===== config.mk =====
export PLATFORM = asap7
export DESIGN_NAME = exec_unit_seq
export DESIGN_NICKNAME = d
export VERILOG_FILES = /design/src/rtl/exec_unit_seq.sv
export SDC_FILE = /design/constraint.sdc
export NUM_CORES = 1
export LEC_CHECK = 0
export BUFFER_PORTS_ARGS = -buffer_cell BUFx2_ASAP7_75t_R
export CAP_MARGIN = 10
export CORE_ASPECT_RATIO = 1.75
export CORE_UTILIZATION = 40
export CORNER = WC
export CTS_BUF_LIST = BUFx2_ASAP7_75t_R BUFx4_ASAP7_75t_R BUFx8_ASAP7_75t_R
export CTS_CLUSTER_SIZE = 25
export DETAILED_ROUTE_END_ITERATION = 16
export GPL_TIMING_DRIVEN = 0
export MAX_ROUTING_LAYER = M5
export PLACE_DENSITY = 0.7
export SLEW_MARGIN = 40
export SYNTH_ARGS = -nofsm -noshare
export SYNTH_HDL_FRONTEND = slang
export SYNTH_SLANG_ARGS = --single-unit

===== constraint.sdc =====
# times in ps, capacitances in fF
create_clock -name clk -period 1090 [get_ports clk]
set_input_delay 272.5 -clock clk [delete_from_list [all_inputs] [get_ports clk]]
set_output_delay 272.5 -clock clk [all_outputs]
set_load 1 [all_outputs]

===== src/rtl/exec_unit_seq.sv =====
// Three-phase request/response sequencer between the execute stage and NPORT valid/ready units.
// Define EXEC_UNIT_SEQ_TIMEOUT_EN to build the per-transaction timeout counter and err[0].
module exec_unit_seq #(
  parameter int unsigned DATA_W = 32,
  parameter int unsigned OPE_W  = 4,
  parameter int unsigned NPORT  = 4,
  parameter int unsigned PORT_W = 2,
  parameter int unsigned TMO_W  = 16
) (
  input  logic                    clk,
  input  logic                    rst,
  input  logic                    req_vld,
  output logic                    req_rdy,
  input  logic [PORT_W-1:0]       req_port,
  input  logic [OPE_W-1:0]        req_ope,
  input  logic [DATA_W-1:0]       req_in1,
  input  logic [DATA_W-1:0]       req_in2,
  input  logic                    req_has_rsp,
  output logic [NPORT-1:0]        u_in_vld,
  input  logic [NPORT-1:0]        u_in_rdy,
  output logic [OPE_W-1:0]        u_ope,
  output logic [DATA_W-1:0]       u_in1,
  output logic [DATA_W-1:0]       u_in2,
  output logic [NPORT-1:0]        u_out_rdy,
  input  logic [NPORT-1:0]        u_out_vld,
  input  logic [NPORT*DATA_W-1:0] u_out_data,
  output logic                    rsp_vld,
  output logic [DATA_W-1:0]       rsp_data,
  output logic                    rsp_err,
  input  logic [TMO_W-1:0]        tmo_limit,
  output logic [7:0]              err,
  input  logic                    err_clr
);

  typedef enum logic [1:0] {StIdle, StIssue, StWait, StDone} state_e;

  state_e              state_q;
  logic [PORT_W-1:0]   port_q;
  logic                has_rsp_q;
  logic [2:0]          err_q;

  logic [NPORT-1:0]    req_sel;
  logic [NPORT-1:0]    cur_sel;
  logic [DATA_W-1:0]   out_sel_data;
  logic                port_ok;
  logic                in_hs;
  logic                out_hs;
  logic                spur;
  logic                busy;
  logic                tmo_hit;
  logic                tmo_fire;
  logic [2:0]          err_set;

`ifdef EXEC_UNIT_SEQ_TIMEOUT_EN
  localparam int unsigned CntW = TMO_W + 1;
  logic [TMO_W-1:0] tmo_cnt_q;

  // Compare one bit wider so count + 1 never wraps into a false match.
  always_comb begin
    tmo_hit = (tmo_limit != '0) && ((CntW'(tmo_cnt_q) + CntW'(1)) == CntW'(tmo_limit));
  end
`else
  logic unused_tmo_limit;
  assign unused_tmo_limit = ^tmo_limit;

  always_comb begin
    tmo_hit = 1'b0;
  end
`endif

  always_comb begin
    req_sel      = '0;
    cur_sel      = '0;
    out_sel_data = '0;
    for (int unsigned p = 0; p < NPORT; p++) begin
      req_sel[p] = (req_port == PORT_W'(p));
      cur_sel[p] = (port_q == PORT_W'(p));
      if (cur_sel[p]) out_sel_data = u_out_data[p*DATA_W +: DATA_W];
    end
    port_ok  = (32'(req_port) < NPORT);
    busy     = (state_q == StIssue) || (state_q == StWait);
    in_hs    = (state_q == StIssue) && (|(u_in_rdy & cur_sel));
    out_hs   = (state_q == StWait) && (|(u_out_vld & cur_sel));
    // Any result valid outside the one port we are waiting on is spurious.
    spur     = |(u_out_vld & ~((state_q == StWait) ? cur_sel : '0));
    tmo_fire = busy && tmo_hit && !in_hs && !out_hs;
    err_set  = {spur, (state_q == StIdle) && req_vld && !port_ok, tmo_fire};
  end

  assign err = {5'b0, err_q};

  always_ff @(posedge clk) begin
    if (rst) begin
      state_q   <= StIdle;
      port_q    <= '0;
      has_rsp_q <= 1'b0;
      req_rdy   <= 1'b1;
      u_in_vld  <= '0;
      u_out_rdy <= '0;
      u_ope     <= '0;
      u_in1     <= '0;
      u_in2     <= '0;
      rsp_vld   <= 1'b0;
      rsp_data  <= '0;
      rsp_err   <= 1'b0;
      err_q     <= '0;
`ifdef EXEC_UNIT_SEQ_TIMEOUT_EN
      tmo_cnt_q <= '0;
`endif
    end else begin
      rsp_vld <= 1'b0;
      err_q   <= (err_clr ? 3'b000 : err_q) | err_set;
`ifdef EXEC_UNIT_SEQ_TIMEOUT_EN
      if (state_q == StIdle) tmo_cnt_q <= '0;
      else if (busy)         tmo_cnt_q <= tmo_cnt_q + 1'b1;
`endif
      case (state_q)
        StIdle: begin
          if (req_vld) begin
            port_q    <= req_port;
            has_rsp_q <= req_has_rsp;
            u_ope     <= req_ope;
            u_in1     <= req_in1;
            u_in2     <= req_in2;
            rsp_data  <= '0;
            rsp_err   <= 1'b0;
            req_rdy   <= 1'b0;
            if (port_ok) begin
              u_in_vld <= req_sel;
              state_q  <= StIssue;
            end else begin
              rsp_err <= 1'b1;
              rsp_vld <= 1'b1;
              state_q <= StDone;
            end
          end
        end
        StIssue: begin
          if (in_hs) begin
            u_in_vld <= '0;
            if (has_rsp_q) begin
              u_out_rdy <= cur_sel;
              state_q   <= StWait;
            end else begin
              rsp_vld <= 1'b1;
              state_q <= StDone;
            end
          end else if (tmo_fire) begin
            u_in_vld <= '0;
            rsp_err  <= 1'b1;
            rsp_vld  <= 1'b1;
            state_q  <= StDone;
          end
        end
        StWait: begin
          if (out_hs) begin
            u_out_rdy <= '0;
            rsp_data  <= out_sel_data;
            rsp_vld   <= 1'b1;
            state_q   <= StDone;
          end else if (tmo_fire) begin
            u_out_rdy <= '0;
            rsp_data  <= '0;
            rsp_err   <= 1'b1;
            rsp_vld   <= 1'b1;
            state_q   <= StDone;
          end
        end
        StDone: begin
          req_rdy <= 1'b1;
          state_q <= StIdle;
        end
        default: state_q <= StIdle;
      endcase
    end
  end

endmodule


===== asap7_excerpts/config.mk =====
# From asap7/config.mk (excerpt)
# The design's config.mk overrides what is set with ?=.
export DONT_USE_CELLS          = *x1p*_ASAP7* *xp*_ASAP7*
export DONT_USE_CELLS          += SDF* ICG*
export PLACE_DENSITY ?= 0.60
export MIN_ROUTING_LAYER       ?= M2
export MIN_CLK_ROUTING_LAYER   ?= M4
export MAX_ROUTING_LAYER       ?= M7

===== asap7_excerpts/tech.lef =====
# From asap7/lef/asap7_tech_1x_201209.lef (excerpt)
LAYER M2
  TYPE ROUTING ;
  DIRECTION HORIZONTAL ;
  WIDTH 0.018 ;
  PITCH 0.045 0.036 ;
END M2
LAYER M3
  TYPE ROUTING ;
  DIRECTION VERTICAL ;
  PITCH 0.036 ;
  WIDTH 0.018 ;
END M3
LAYER M4
  TYPE ROUTING ;
  DIRECTION HORIZONTAL ;
  PITCH 0.048 ;
  WIDTH 0.024 ;
END M4
LAYER M5
  TYPE ROUTING ;
  DIRECTION VERTICAL ;
  PITCH 0.048 ;
  WIDTH 0.024 ;
END M5
LAYER M6
  TYPE ROUTING ;
  DIRECTION HORIZONTAL ;
  PITCH 0.064 ;
  WIDTH 0.032 ;
END M6
LAYER M7
  TYPE ROUTING ;
  DIRECTION VERTICAL ;
  PITCH 0.064 ;
  WIDTH 0.032 ;
  TYPE ROUTING ;
  DIRECTION VERTICAL ;
END M7
# From asap7/lef/asap7sc7p5t_28_R_1x_220121a.lef (excerpt)
SITE asap7sc7p5t
  CLASS CORE ;
  SIZE 0.054 BY 0.270 ;
END asap7sc7p5t

===== asap7_excerpts/setRC.tcl =====
# From asap7/setRC.tcl (excerpt)
# Resistance in kohm and capacitance in fF, per um of wire. Final timing uses extracted values instead.
set_layer_rc -layer M2 -resistance 4.62311E-02 -capacitance 1.84542E-01
set_layer_rc -layer M3 -resistance 3.63251E-02 -capacitance 1.53955E-01
set_layer_rc -layer M4 -resistance 2.03083E-02 -capacitance 1.89434E-01
set_layer_rc -layer M5 -resistance 1.93005E-02 -capacitance 1.71593E-01
set_layer_rc -layer M6 -resistance 1.18619E-02 -capacitance 1.76146E-01
set_layer_rc -layer M7 -resistance 1.25311E-02 -capacitance 1.47030E-01
set_wire_rc -signal -resistance 3.23151E-02 -capacitance 1.73323E-01
set_wire_rc -clock -resistance 5.13971E-02 -capacitance 1.44549E-01

===== asap7_excerpts/cells.lib =====
/* An excerpt, not the whole library; the values are those that the flow read. Cells: for some kinds
   of gate, the type with the most instances after synthesis of the first run. It also covers part
   of the worst setup path after layout of the first run. Some of that path's arcs have their delay
   table, in full. All files have the units and conditions of the first. Other cells, attributes and
   tables are omitted. */
/* asap7/lib/NLDM/asap7sc7p5t_INVBUF_RVT_SS_nldm_220122.lib.gz */
library (asap7sc7p5t_INVBUF_RVT_SS_nldm_211120) {
  delay_model : table_lookup;
  capacitive_load_unit (1,ff);
  leakage_power_unit : "1pW";
  time_unit : "1ps";
  voltage_unit : "1V";
  nom_temperature : 100;
  nom_voltage : 0.63;
  operating_conditions (PVT_0P63V_100C) {
    process : 1;
    temperature : 100;
    voltage : 0.63;
  }
  lu_table_template (delay_template_7x7_x1) {
    variable_1 : input_net_transition;
    variable_2 : total_output_net_capacitance;
  }
  cell (BUFx2_ASAP7_75t_R) {
    area : 0.0729;
    leakage_power () {
      value : 1885.9;
    }
    pin (Y) {
      direction : output;
      function : "A";
      timing () {
        related_pin : "A";
        timing_sense : positive_unate;
        timing_type : combinational;
        cell_rise (delay_template_7x7_x1) {
          index_1 ("5, 10, 20, 40, 80, 160, 320");
          index_2 ("1.44, 2.88, 5.76, 11.52, 23.04, 46.08, 92.16");
          values ( \
            "24.4071, 29.7048, 39.3654, 58.0474, 95.0163, 168.819, 316.285", \
            "26.3042, 31.6256, 41.1868, 59.9505, 96.839, 170.67, 318.201", \
            "29.897, 35.1704, 44.8399, 63.53, 100.531, 174.337, 321.807", \
            "36.702, 41.9959, 51.6744, 70.2806, 107.291, 181.112, 328.579", \
            "46.8935, 52.3365, 62.1418, 80.8792, 117.768, 191.583, 339.081", \
            "60.9308, 66.7068, 76.5867, 95.437, 132.318, 205.994, 353.48", \
            "79.8397, 86.3696, 96.8407, 115.442, 152.355, 226.391, 373.977" \
          );
        }
      }
    }
    pin (A) {
      direction : input;
      capacitance : 0.5065;
    }
  }
  cell (INVx1_ASAP7_75t_R) {
    area : 0.04374;
    leakage_power () {
      value : 707.158;
    }
    pin (Y) {
      direction : output;
      function : "!A";
      timing () {
        related_pin : "A";
        timing_sense : negative_unate;
        timing_type : combinational;
        cell_rise (delay_template_7x7_x1) {
          index_1 ("5, 10, 20, 40, 80, 160, 320");
          index_2 ("0.72, 1.44, 2.88, 5.76, 11.52, 23.04, 46.08");
          values ( \
            "9.93603, 14.6233, 23.8787, 42.3144, 79.1168, 152.711, 299.817", \
            "11.7055, 16.4251, 25.6911, 44.1006, 80.8881, 154.471, 301.598", \
            "15.21, 20.0288, 29.3156, 47.7034, 84.4857, 158.116, 305.027", \
            "20.1677, 26.8262, 36.9058, 55.3468, 92.0173, 165.379, 312.396", \
            "26.7299, 36.0015, 49.924, 70.5385, 107.323, 180.453, 327.172", \
            "35.0102, 47.861, 67.3146, 96.2208, 137.845, 211.234, 357.597", \
            "45.5214, 63.2034, 89.6068, 130.32, 188.379, 272.288, 419.513" \
          );
        }
      }
    }
    pin (A) {
      direction : input;
      capacitance : 0.578766;
    }
  }
}
/* asap7/lib/NLDM/asap7sc7p5t_OA_RVT_SS_nldm_211120.lib.gz */
library (asap7sc7p5t_OA_RVT_SS_nldm_211120) {
  cell (OA211x2_ASAP7_75t_R) {
    area : 0.11664;
    leakage_power () {
      value : 2244.72;
    }
    pin (Y) {
      direction : output;
      function : "(A1 * B * C) + (A2 * B * C)";
    }
    pin (A1) {
      direction : input;
      capacitance : 0.452518;
    }
    pin (A2) {
      direction : input;
      capacitance : 0.481403;
    }
    pin (B) {
      direction : input;
      capacitance : 0.364942;
    }
    pin (C) {
      direction : input;
      capacitance : 0.375156;
    }
  }
}
/* asap7/lib/NLDM/asap7sc7p5t_SEQ_RVT_SS_nldm_220123.lib */
library (asap7sc7p5t_SEQ_RVT_SS_nldm_220123) {
  lu_table_template (delay_template_7x7) {
    variable_1 : input_net_transition;
    variable_2 : total_output_net_capacitance;
  }
  cell (DFFHQNx1_ASAP7_75t_R) {
    area : 0.2916;
    leakage_power () {
      value : 3148.24;
    }
    pin (QN) {
      direction : output;
      function : "IQN";
      timing () {
        related_pin : "CLK";
        timing_sense : non_unate;
        timing_type : rising_edge;
        cell_fall (delay_template_7x7) {
          index_1 ("5, 10, 20, 40, 80, 160, 320");
          index_2 ("0.72, 1.44, 2.88, 5.76, 11.52, 23.04, 46.08");
          values ( \
            "68.9433, 77.2515, 90.3294, 109.369, 140.568, 197.644, 309.42", \
            "70.7562, 79.0601, 92.1511, 111.196, 142.39, 199.458, 311.233", \
            "74.375, 82.6789, 95.7604, 114.813, 145.952, 203.077, 314.854", \
            "81.2066, 89.5065, 102.591, 121.647, 152.842, 209.916, 321.694", \
            "91.8459, 100.137, 113.216, 132.27, 163.476, 220.554, 332.333", \
            "106.723, 115.02, 128.135, 147.19, 178.431, 235.508, 347.295", \
            "127.73, 135.986, 149.019, 168.13, 199.333, 256.593, 368.331" \
          );
        }
      }
    }
    pin (CLK) {
      direction : input;
      capacitance : 0.446638;
    }
    pin (D) {
      direction : input;
      capacitance : 0.524726;
    }
    ff (IQN,IQNN) {
      clocked_on : "CLK";
      next_state : "!D";
    }
  }
}

## Cells and area after synthesis of the first run, for the excerpt's cell types

Cells by type:

| cell type | number | total area (um^2) |
|---|---|---|
| INVx1 | 186 | 8.136 |
| OA211x2 | 138 | 16.096 |
| BUFx2 | 130 | 9.477 |
| DFFHQNx1 | 116 | 33.826 |
| types not in the excerpt (22) | 307 | 28.635 |
| all cells | 877 | 96.170 |

## Worst setup path after layout of the first run, arc by arc

With extracted wires. A load is pins plus wire; the timer also models wire resistance, so a delay can differ from the table's value at that load.

- Path kind: reg2out
- Launch clock arrival: 116.6 ps

Arc by arc:

| cell type | pins | edges | input wire delay (ps) | slew at the input (ps) | output load (fF) | arc delay (ps) | arrival at the output (ps) |
|---|---|---|---|---|---|---|---|
| DFFHQNx1 | CLK -> QN | rise -> fall | 0.0 | 22.4 | 1.70 | 85.8 | 202.3 |
| INVx1 | A -> Y | fall -> rise | 0.1 | 43.1 | 1.29 | 26.1 | 228.5 |
| BUFx2 | A -> Y | rise -> rise | 0.1 | 30.3 | 1.72 | 34.3 | 262.9 |

- Data arrival time: 263.3 ps
- Required time: 817.5 ps
- Path slack: 554.2 ps

==> results by group, run 1 <==
Worst hold path
  • Min-Delay Path Depth: 2
  • Hold endpoint: rsp_data[23]$_SDFFE_PP0P_
  • HP Class: flip-flop to flip-flop
  • Hold Path Origin: rsp_data[23]$_SDFFE_PP0P_

Placement
  • GPL Wtd Cong: 0.604
  • Port bufs: 321
  • HPWL after DPL: 2200 um

Critical path
  • Reg-to-reg setup timing slack: 654 ps
  • Crit end category: primary output
  • Worst R2R End: rsp_data[17]$_SDFFE_PP0P_
  • CP Launch Type: flip-flop
  • Worst r2r src: state_q[1]$_SDFFE_PP0P_
  • CP bufs+invs: 2
  • Critical path type: flip-flop to primary output
  • Top delay family on crit path: flip-flops
  • CP Depth: 2
  • CP required: 818 ps
  • Reg2Reg Depth: 6
  • CP arrival: 263 ps
  • Worst-path fanout max: 2
  • Cell Chain, Critical Path: INVx1 > BUFx2
  • Slowest cell on crit path: DFFHQNx1
  • Largest stage delay on the critical path: 86 ps

Die
  • Initial Util: 0.407
  • Die area: 309 um2
  • Die Height: 22.5 um
  • Core Area: 236 um2
  • Die Width: 13.7 um
  • FP Rows: 75
  • Ports: 346

Clock tree
  • Max H-tree Level: 4
  • Clock Pin Slew Worst Setup and Hold Paths: 23 ps
  • # resized after CTS: 0
  • CTS tree: done
  • Worst skew pair latency: 117 ps
  • Num CTS Buffers: 17
  • Postcts setup bufs: 0
  • Clk root buf: BUFx4
  • CTS Buffer Depth: 2
  • Cts hold-fix bufs: 0
  • Clock sinks: 116

Global routing
  • M2 usage: 0.189
  • M3 GRT Util: 0.229
  • Number of global-route vias before repair: 8226
  • Gr ovfl total: 0
  • GRT M4 Usage: 0.0467
  • Global-route wire length before repair: 4110 um
  • Largest net degree at the start of global routing: 17
  • GR peak layer: M3
  • Tot GR Track Use: 0.139

Timing
  • Total negative setup slack: 0 ps
  • Fmax: 1.87 GHz
  • Tcrit/Tclk final: 0.492
  • Crit path time final: 536 ps
  • Worst Max-Slew Pin Slew: 104 ps
  • Fin. Hold Viols: 0
  • RSZ-0062 raised after global routing: no
  • Final Slew Violations: 0
  • Max-slew headroom: 0.676
  • Clk_skew: 6.53 ps
  • Final Setup Violations: 0

Final layout
  • Final net count: 1451
  • Synth-to-Final Area Change: 34.1%
  • ANT cells: 0
  • Finished Core Util: 0.546
  • Most frequent cells in the layout: BUFx2, INVx1, OA211x2
  • Most common cell after layout, fill and taps aside: BUFx2
  • FILL cells: 1379
  • Proportion of layout cells with a drive suffix above 1: 0.580

Logic synthesis
  • Sequential area share after synthesis: 0.352
  • Adder-cell share of the synthesized area: 0
  • Main combinational cell family by area after synthesis: compound AO/OA/AOI/OAI gates
  • Top cells by area, synth: DFFHQNx1, OA211x2, BUFx2
  • Mean Syn Cell Area: 0.110 um2
  • Simple-gate share of the synthesized area: 0.224
  • Cell Area, Synth: 96.2 um2
  • Post-synthesis register bit count: 116
  • Mapped Cells: 877
  • Post-synthesis compound-gate area fraction: 0.229
  • Dominant cell type by area after synthesis: DFFHQNx1
  • Top-area cell type share of the netlist area: 0.352
  • Yosys warnings: 1
  • Number of distinct library cells after synthesis: 26
  • Post-synthesis xor/xnor area fraction: 0

Power
  • Seq pwr share: 0.364
  • Logic pwr share: 0.329
  • Leakage power: 1680 nW
  • P_int: 0.232 mW
  • Net Sw Power: 0.0877 mW
  • Max VDD drop: 0.000701 V
  • Net Sw Frac: 0.273
  • Total Power: 0.321 mW
  • Clk pwr share: 0.307
  • Pwr per Cell Area: 2490 nW/um2

Route
  • Final WL: 2690 um
  • DRC: 0
  • Antenna Violating Nets Remaining: 0
  • Drt pass-1 iters: 4
  • WL/cell: 1.94 um
  • DR vias: 8355
  • Via density: 6.02
  • DR iter-0 viols: 154

Status
  • Status: finished, final reports clean

Job
  • Total of max-cap violations: 0
[metrics by stage]
stage	worst slack (ps)	hold slack, ps	area (um2)	cells
final	554	93.4	129	1387
after global routing	531	97.4	129	1387
after CTS	546	94.1	129	1387
after detailed placement	480	92.9	124	1355
after global placement	482	93.2	124	1355
after floorplan	551	90.9	96.5	884
[routing by layer]
| layer | part of all wire | vias up | wire [um] |
|---|---|---|---|
| M5 | 0.080 | 0 | 215 |
| M3 | 0.50 | 529 | 1330 |
| M1 | - | 3435 | - |
| M4 | 0.091 | 199 | 244 |
| M7 | 0 | - | 0 |
| M6 | 0 | 0 | 0 |
| M2 | 0.33 | 4192 | 895 |
[power by group through the flow]
stage | Sequential [mW] | Combinational [mW] | Clock, mW
floorplan | 0.120 | 0.0764 | 0
global placement | 0.120 | 0.106 | 0
detailed placement | 0.120 | 0.106 | 0
CTS | 0.117 | 0.106 | 0.100
global route | 0.117 | 0.111 | 0.104
finish | 0.117 | 0.106 | 0.0986
[cell usage after synthesis]
master	n
AND2x2	7
AND3x1	5
AND3x2	1
AND4x1	4
AO21x1	7
AO221x1	1
AO22x1	1
AOI211x1	1
AOI21x1	1
AOI22x1	1
BUFx2	130
BUFx3	9
BUFx6f	2
DFFHQNx1	116
INVx1	186
NAND2x1	72
NOR2x1	4
NOR3x1	1
OA211x2	138
OA21x2	4
OAI21x1	36
OR2x2	74
OR3x1	68
OR4x1	2
OR5x1	5
TIELOx1	1
[flip-flops by register name, indices dropped and copies added (netlist names)]
register   count
has_rsp_q      1
err_q          1
state_q        2
port_q         2
u_out_rdy      4
rsp_data      32
u_in1         32
req_rdy        1
u_in2         32
rsp_vld        1
u_ope          4
u_in_vld       4
[worst max path at each step]
stage / startpoint / end
2_1_floorplan: req_vld / rsp_data[30]$_SDFFE_PP0P_
3_3_place_gp: req_vld / rsp_data[19]$_SDFFE_PP0P_
3_5_place_dp: req_vld / rsp_data[20]$_SDFFE_PP0P_
4_1_cts: req_rdy$_SDFFE_PP1P_ / req_rdy
5_1_grt: req_rdy$_SDFFE_PP1P_ / req_rdy
6_report: req_rdy$_SDFFE_PP1P_ / req_rdy
[cells by family (layout without fill, tap and decap cells)]
| group | after synthesis | count (layout) |
|---|---|---|
| buffers and inverters | 327 | 680 |
| AOI/OAI and AO/OA | 190 | 190 |
| and+or+nand+nor | 243 | 243 |
| DFF | 116 | 116 |
| other | 1 | 8 |
[worst reg2reg max path: stages, from the launching register on]
cell and delay, ps:
DFFHQNx1 103, INVx1 57, AND3x1 58, AOI22x1 37, AND2x2 54, BUFx2 67
OAI21x1 35
[area by class of cell]
type / instances / area [um2] / share of cell area
flip-flops and latches: 116 / 33.8 / 0.262
clock inverters: 7 / 0.525 / 0.00407
multi-input cells: 433 / 43.6 / 0.338
tie cells: 8 / 0.350 / 0.00271
repair buffers: 321 / 23.4 / 0.181
plain buffers: 141 / 10.6 / 0.0818
well taps: 150 / 4.37 / 0.0339
clock buffers: 25 / 4.20 / 0.0326
inverters: 186 / 8.14 / 0.0631
Note: power is estimated with default switching activity, not from simulation.
==> run 2: changes to the inputs <==
--- a/config.mk
+++ b/config.mk
@@ -15,7 +15,7 @@
 export DETAILED_ROUTE_END_ITERATION = 16
 export GPL_TIMING_DRIVEN = 0
 export MAX_ROUTING_LAYER = M5
-export PLACE_DENSITY = 0.7
+export PLACE_DENSITY = 0.73
 export SLEW_MARGIN = 40
 export SYNTH_ARGS = -nofsm -noshare
 export SYNTH_HDL_FRONTEND = slang
==> constraint.sdc (replaced) <==
# times in ps, capacitances in fF
create_clock -name clk -period 477 [get_ports clk]
set_input_delay 119.25 -clock clk [delete_from_list [all_inputs] [get_ports clk]]
set_output_delay 119.25 -clock clk [all_outputs]
set_load 1 [all_outputs]
==> results by group, run 2 (synthesis results as in run 1) <==
Timing
  • Clk_skew: 6.31 ps
  • Final Setup Violations: 0
  • RSZ-0062 raised after global routing: no
  • Tcrit/Tclk final: 0.908
  • Fin. Hold Viols: 0
  • Final Slew Violations: 0
  • Worst Max-Slew Pin Slew: 103 ps
  • Fmax: 2.31 GHz
  • Crit path time final: 433 ps
  • Max-slew headroom: 0.678
  • Total negative setup slack: 0 ps
  • Post-route worst setup slack: 43.9 ps

Critical path
  • Largest stage delay on the critical path: 102 ps
  • CP arrival: 522 ps
  • CP Launch Type: flip-flop
  • Crit end category: flip-flop
  • Critical path type: flip-flop to flip-flop
  • CP bufs+invs: 2
  • Slowest cell on crit path: DFFHQNx1
  • CP required: 566 ps
  • Worst-path fanout max: 10
  • Cell Chain, Critical Path: INVx1 > AND3x1 > AOI22x1 > AND2x2 > BUFx2 > OAI21x1
  • Top delay family on crit path: buffers and inverters

Placement
  • HPWL after DPL: 2180 um
  • GPL Wtd Cong: 0.609
  • Placed cell count: 1355
  • Pre-CTS setup slack: 22.6 ps
  • Placed Area: 124 um2
  • Port bufs: 321

Die
  • Core Area: 236 um2
  • Die area: 309 um2
  • Ports: 346
  • FP Rows: 75
  • Initial Util: 0.407
  • Die Width: 13.7 um
  • Die Height: 22.5 um

Route
  • Drt pass-1 iters: 4
  • Via density: 5.99
  • WL M3: 1290 um
  • DR vias: 8313
  • M2 WL: 888 um
  • DRC: 0
  • DR iter-0 viols: 146
  • WL M4: 236 um
  • Antenna Violating Nets Remaining: 0
  • Final WL: 2650 um
  • WL/cell: 1.91 um

Final layout
  • Most common cell after layout, fill and taps aside: BUFx2
  • Fin cells: 1387
  • Area of the multi-input gates: 43.6 um2
  • Final net count: 1451
  • Final instance area: 129 um2
  • Register area: 33.8 um2
  • FILL cells: 1371
  • Proportion of layout cells with a drive suffix above 1: 0.580
  • Synth-to-Final Area Change: 33.8%
  • ANT cells: 0
  • Finished Core Util: 0.545
  • Most frequent cells in the layout: BUFx2, INVx1, OA211x2
  • Largest regs: rsp_data x32, u_in1 x32, u_in2 x32

Clock tree
  • CTS Buffer Depth: 2
  • Worst skew pair latency: 114 ps
  • Clock sinks: 116
  • Postcts setup bufs: 0
  • Cts hold-fix bufs: 0
  • Clk root buf: BUFx4
  • Clock Pin Slew Worst Setup and Hold Paths: 22 ps
  • Max H-tree Level: 4
  • # resized after CTS: 0
  • Num CTS Buffers: 17
  • CTS tree: done

Global routing
  • Largest net degree at the start of global routing: 17
  • Tot GR Track Use: 0.137
  • Number of global-route vias before repair: 8336
  • Global-route wire length before repair: 4050 um
  • Gr ovfl total: 0

Status
  • Status: finished, final reports clean

Power
  • Max VDD drop: 0.00179 V
  • Pwr per Cell Area: 5590 nW/um2
  • Leakage power: 1670 nW

Worst hold path
  • HP Class: primary input to flip-flop

Job
  • Total of max-cap violations: 0
run 2: per-layer routing:
| layer | up-vias | global-route usage | share of wire |
|---|---|---|---|
| M5 | 0 | 0.0600 | 0.088 |
| M3 | 569 | 0.222 | 0.49 |
| M4 | 200 | 0.0394 | 0.089 |
| M7 | - | - | 0 |
| M2 | 4109 | 0.191 | 0.34 |
| M6 | 0 | - | 0 |
| M1 | 3435 | - | - |
run 2: path summary, 6_finish.rpt:
path | from | to | slack, ps | cells past startpoint
worst min register to register | rsp_data[8]$_SDFFE_PP0P_ | rsp_data[8]$_SDFFE_PP0P_ | 93 | 2
worst max register to register | state_q[1]$_SDFFE_PP0P_ | rsp_data[20]$_SDFFE_PP0P_ | 44 | 6
worst max-delay path | state_q[1]$_SDFFE_PP0P_ | rsp_data[20]$_SDFFE_PP0P_ | 44 | 6
worst min-delay path | req_port[1] | u_in_vld[2]$_SDFFE_PP0P_ | 60 | 3
run 2: cell type report:
cell class / count / share of cell area
multi-input combinational: 433 / 0.339
sequential: 116 / 0.263
timing repair buffer: 321 / 0.182
buffer: 141 / 0.0820
inverter: 186 / 0.0632
tap: 150 / 0.0340
clock buffer: 24 / 0.0297
clock inverter: 8 / 0.00465
tie: 8 / 0.00272
run 2: report_power, final:
part	switching, mW	leakage, nW	total, mW	internal, mW
Combinational	0.104	1270	0.239	0.134
Sequential	0.00700	315	0.267	0.260
Clock	0.0887	79.3	0.212	0.124
run 2: stage by stage:
step                total power, mW  hold slack [ps]
finish                        0.719             60.3
global route                  0.745             51.3
CTS                           0.725             54.1
detailed placement            0.515             92.9
global placement              0.513             93.1
floorplan                     0.447             90.9
run 2: worst reg2reg max path, delay by kind of cell (launching register included):
| kind | cells | stage delay, ps |
|---|---|---|
| flip-flops | 1 | 102 |
| AND/OR/NAND/NOR | 2 | 112 |
| AO/OA/AOI/OAI | 2 | 71 |
| buffers and inverters | 2 | 123 |
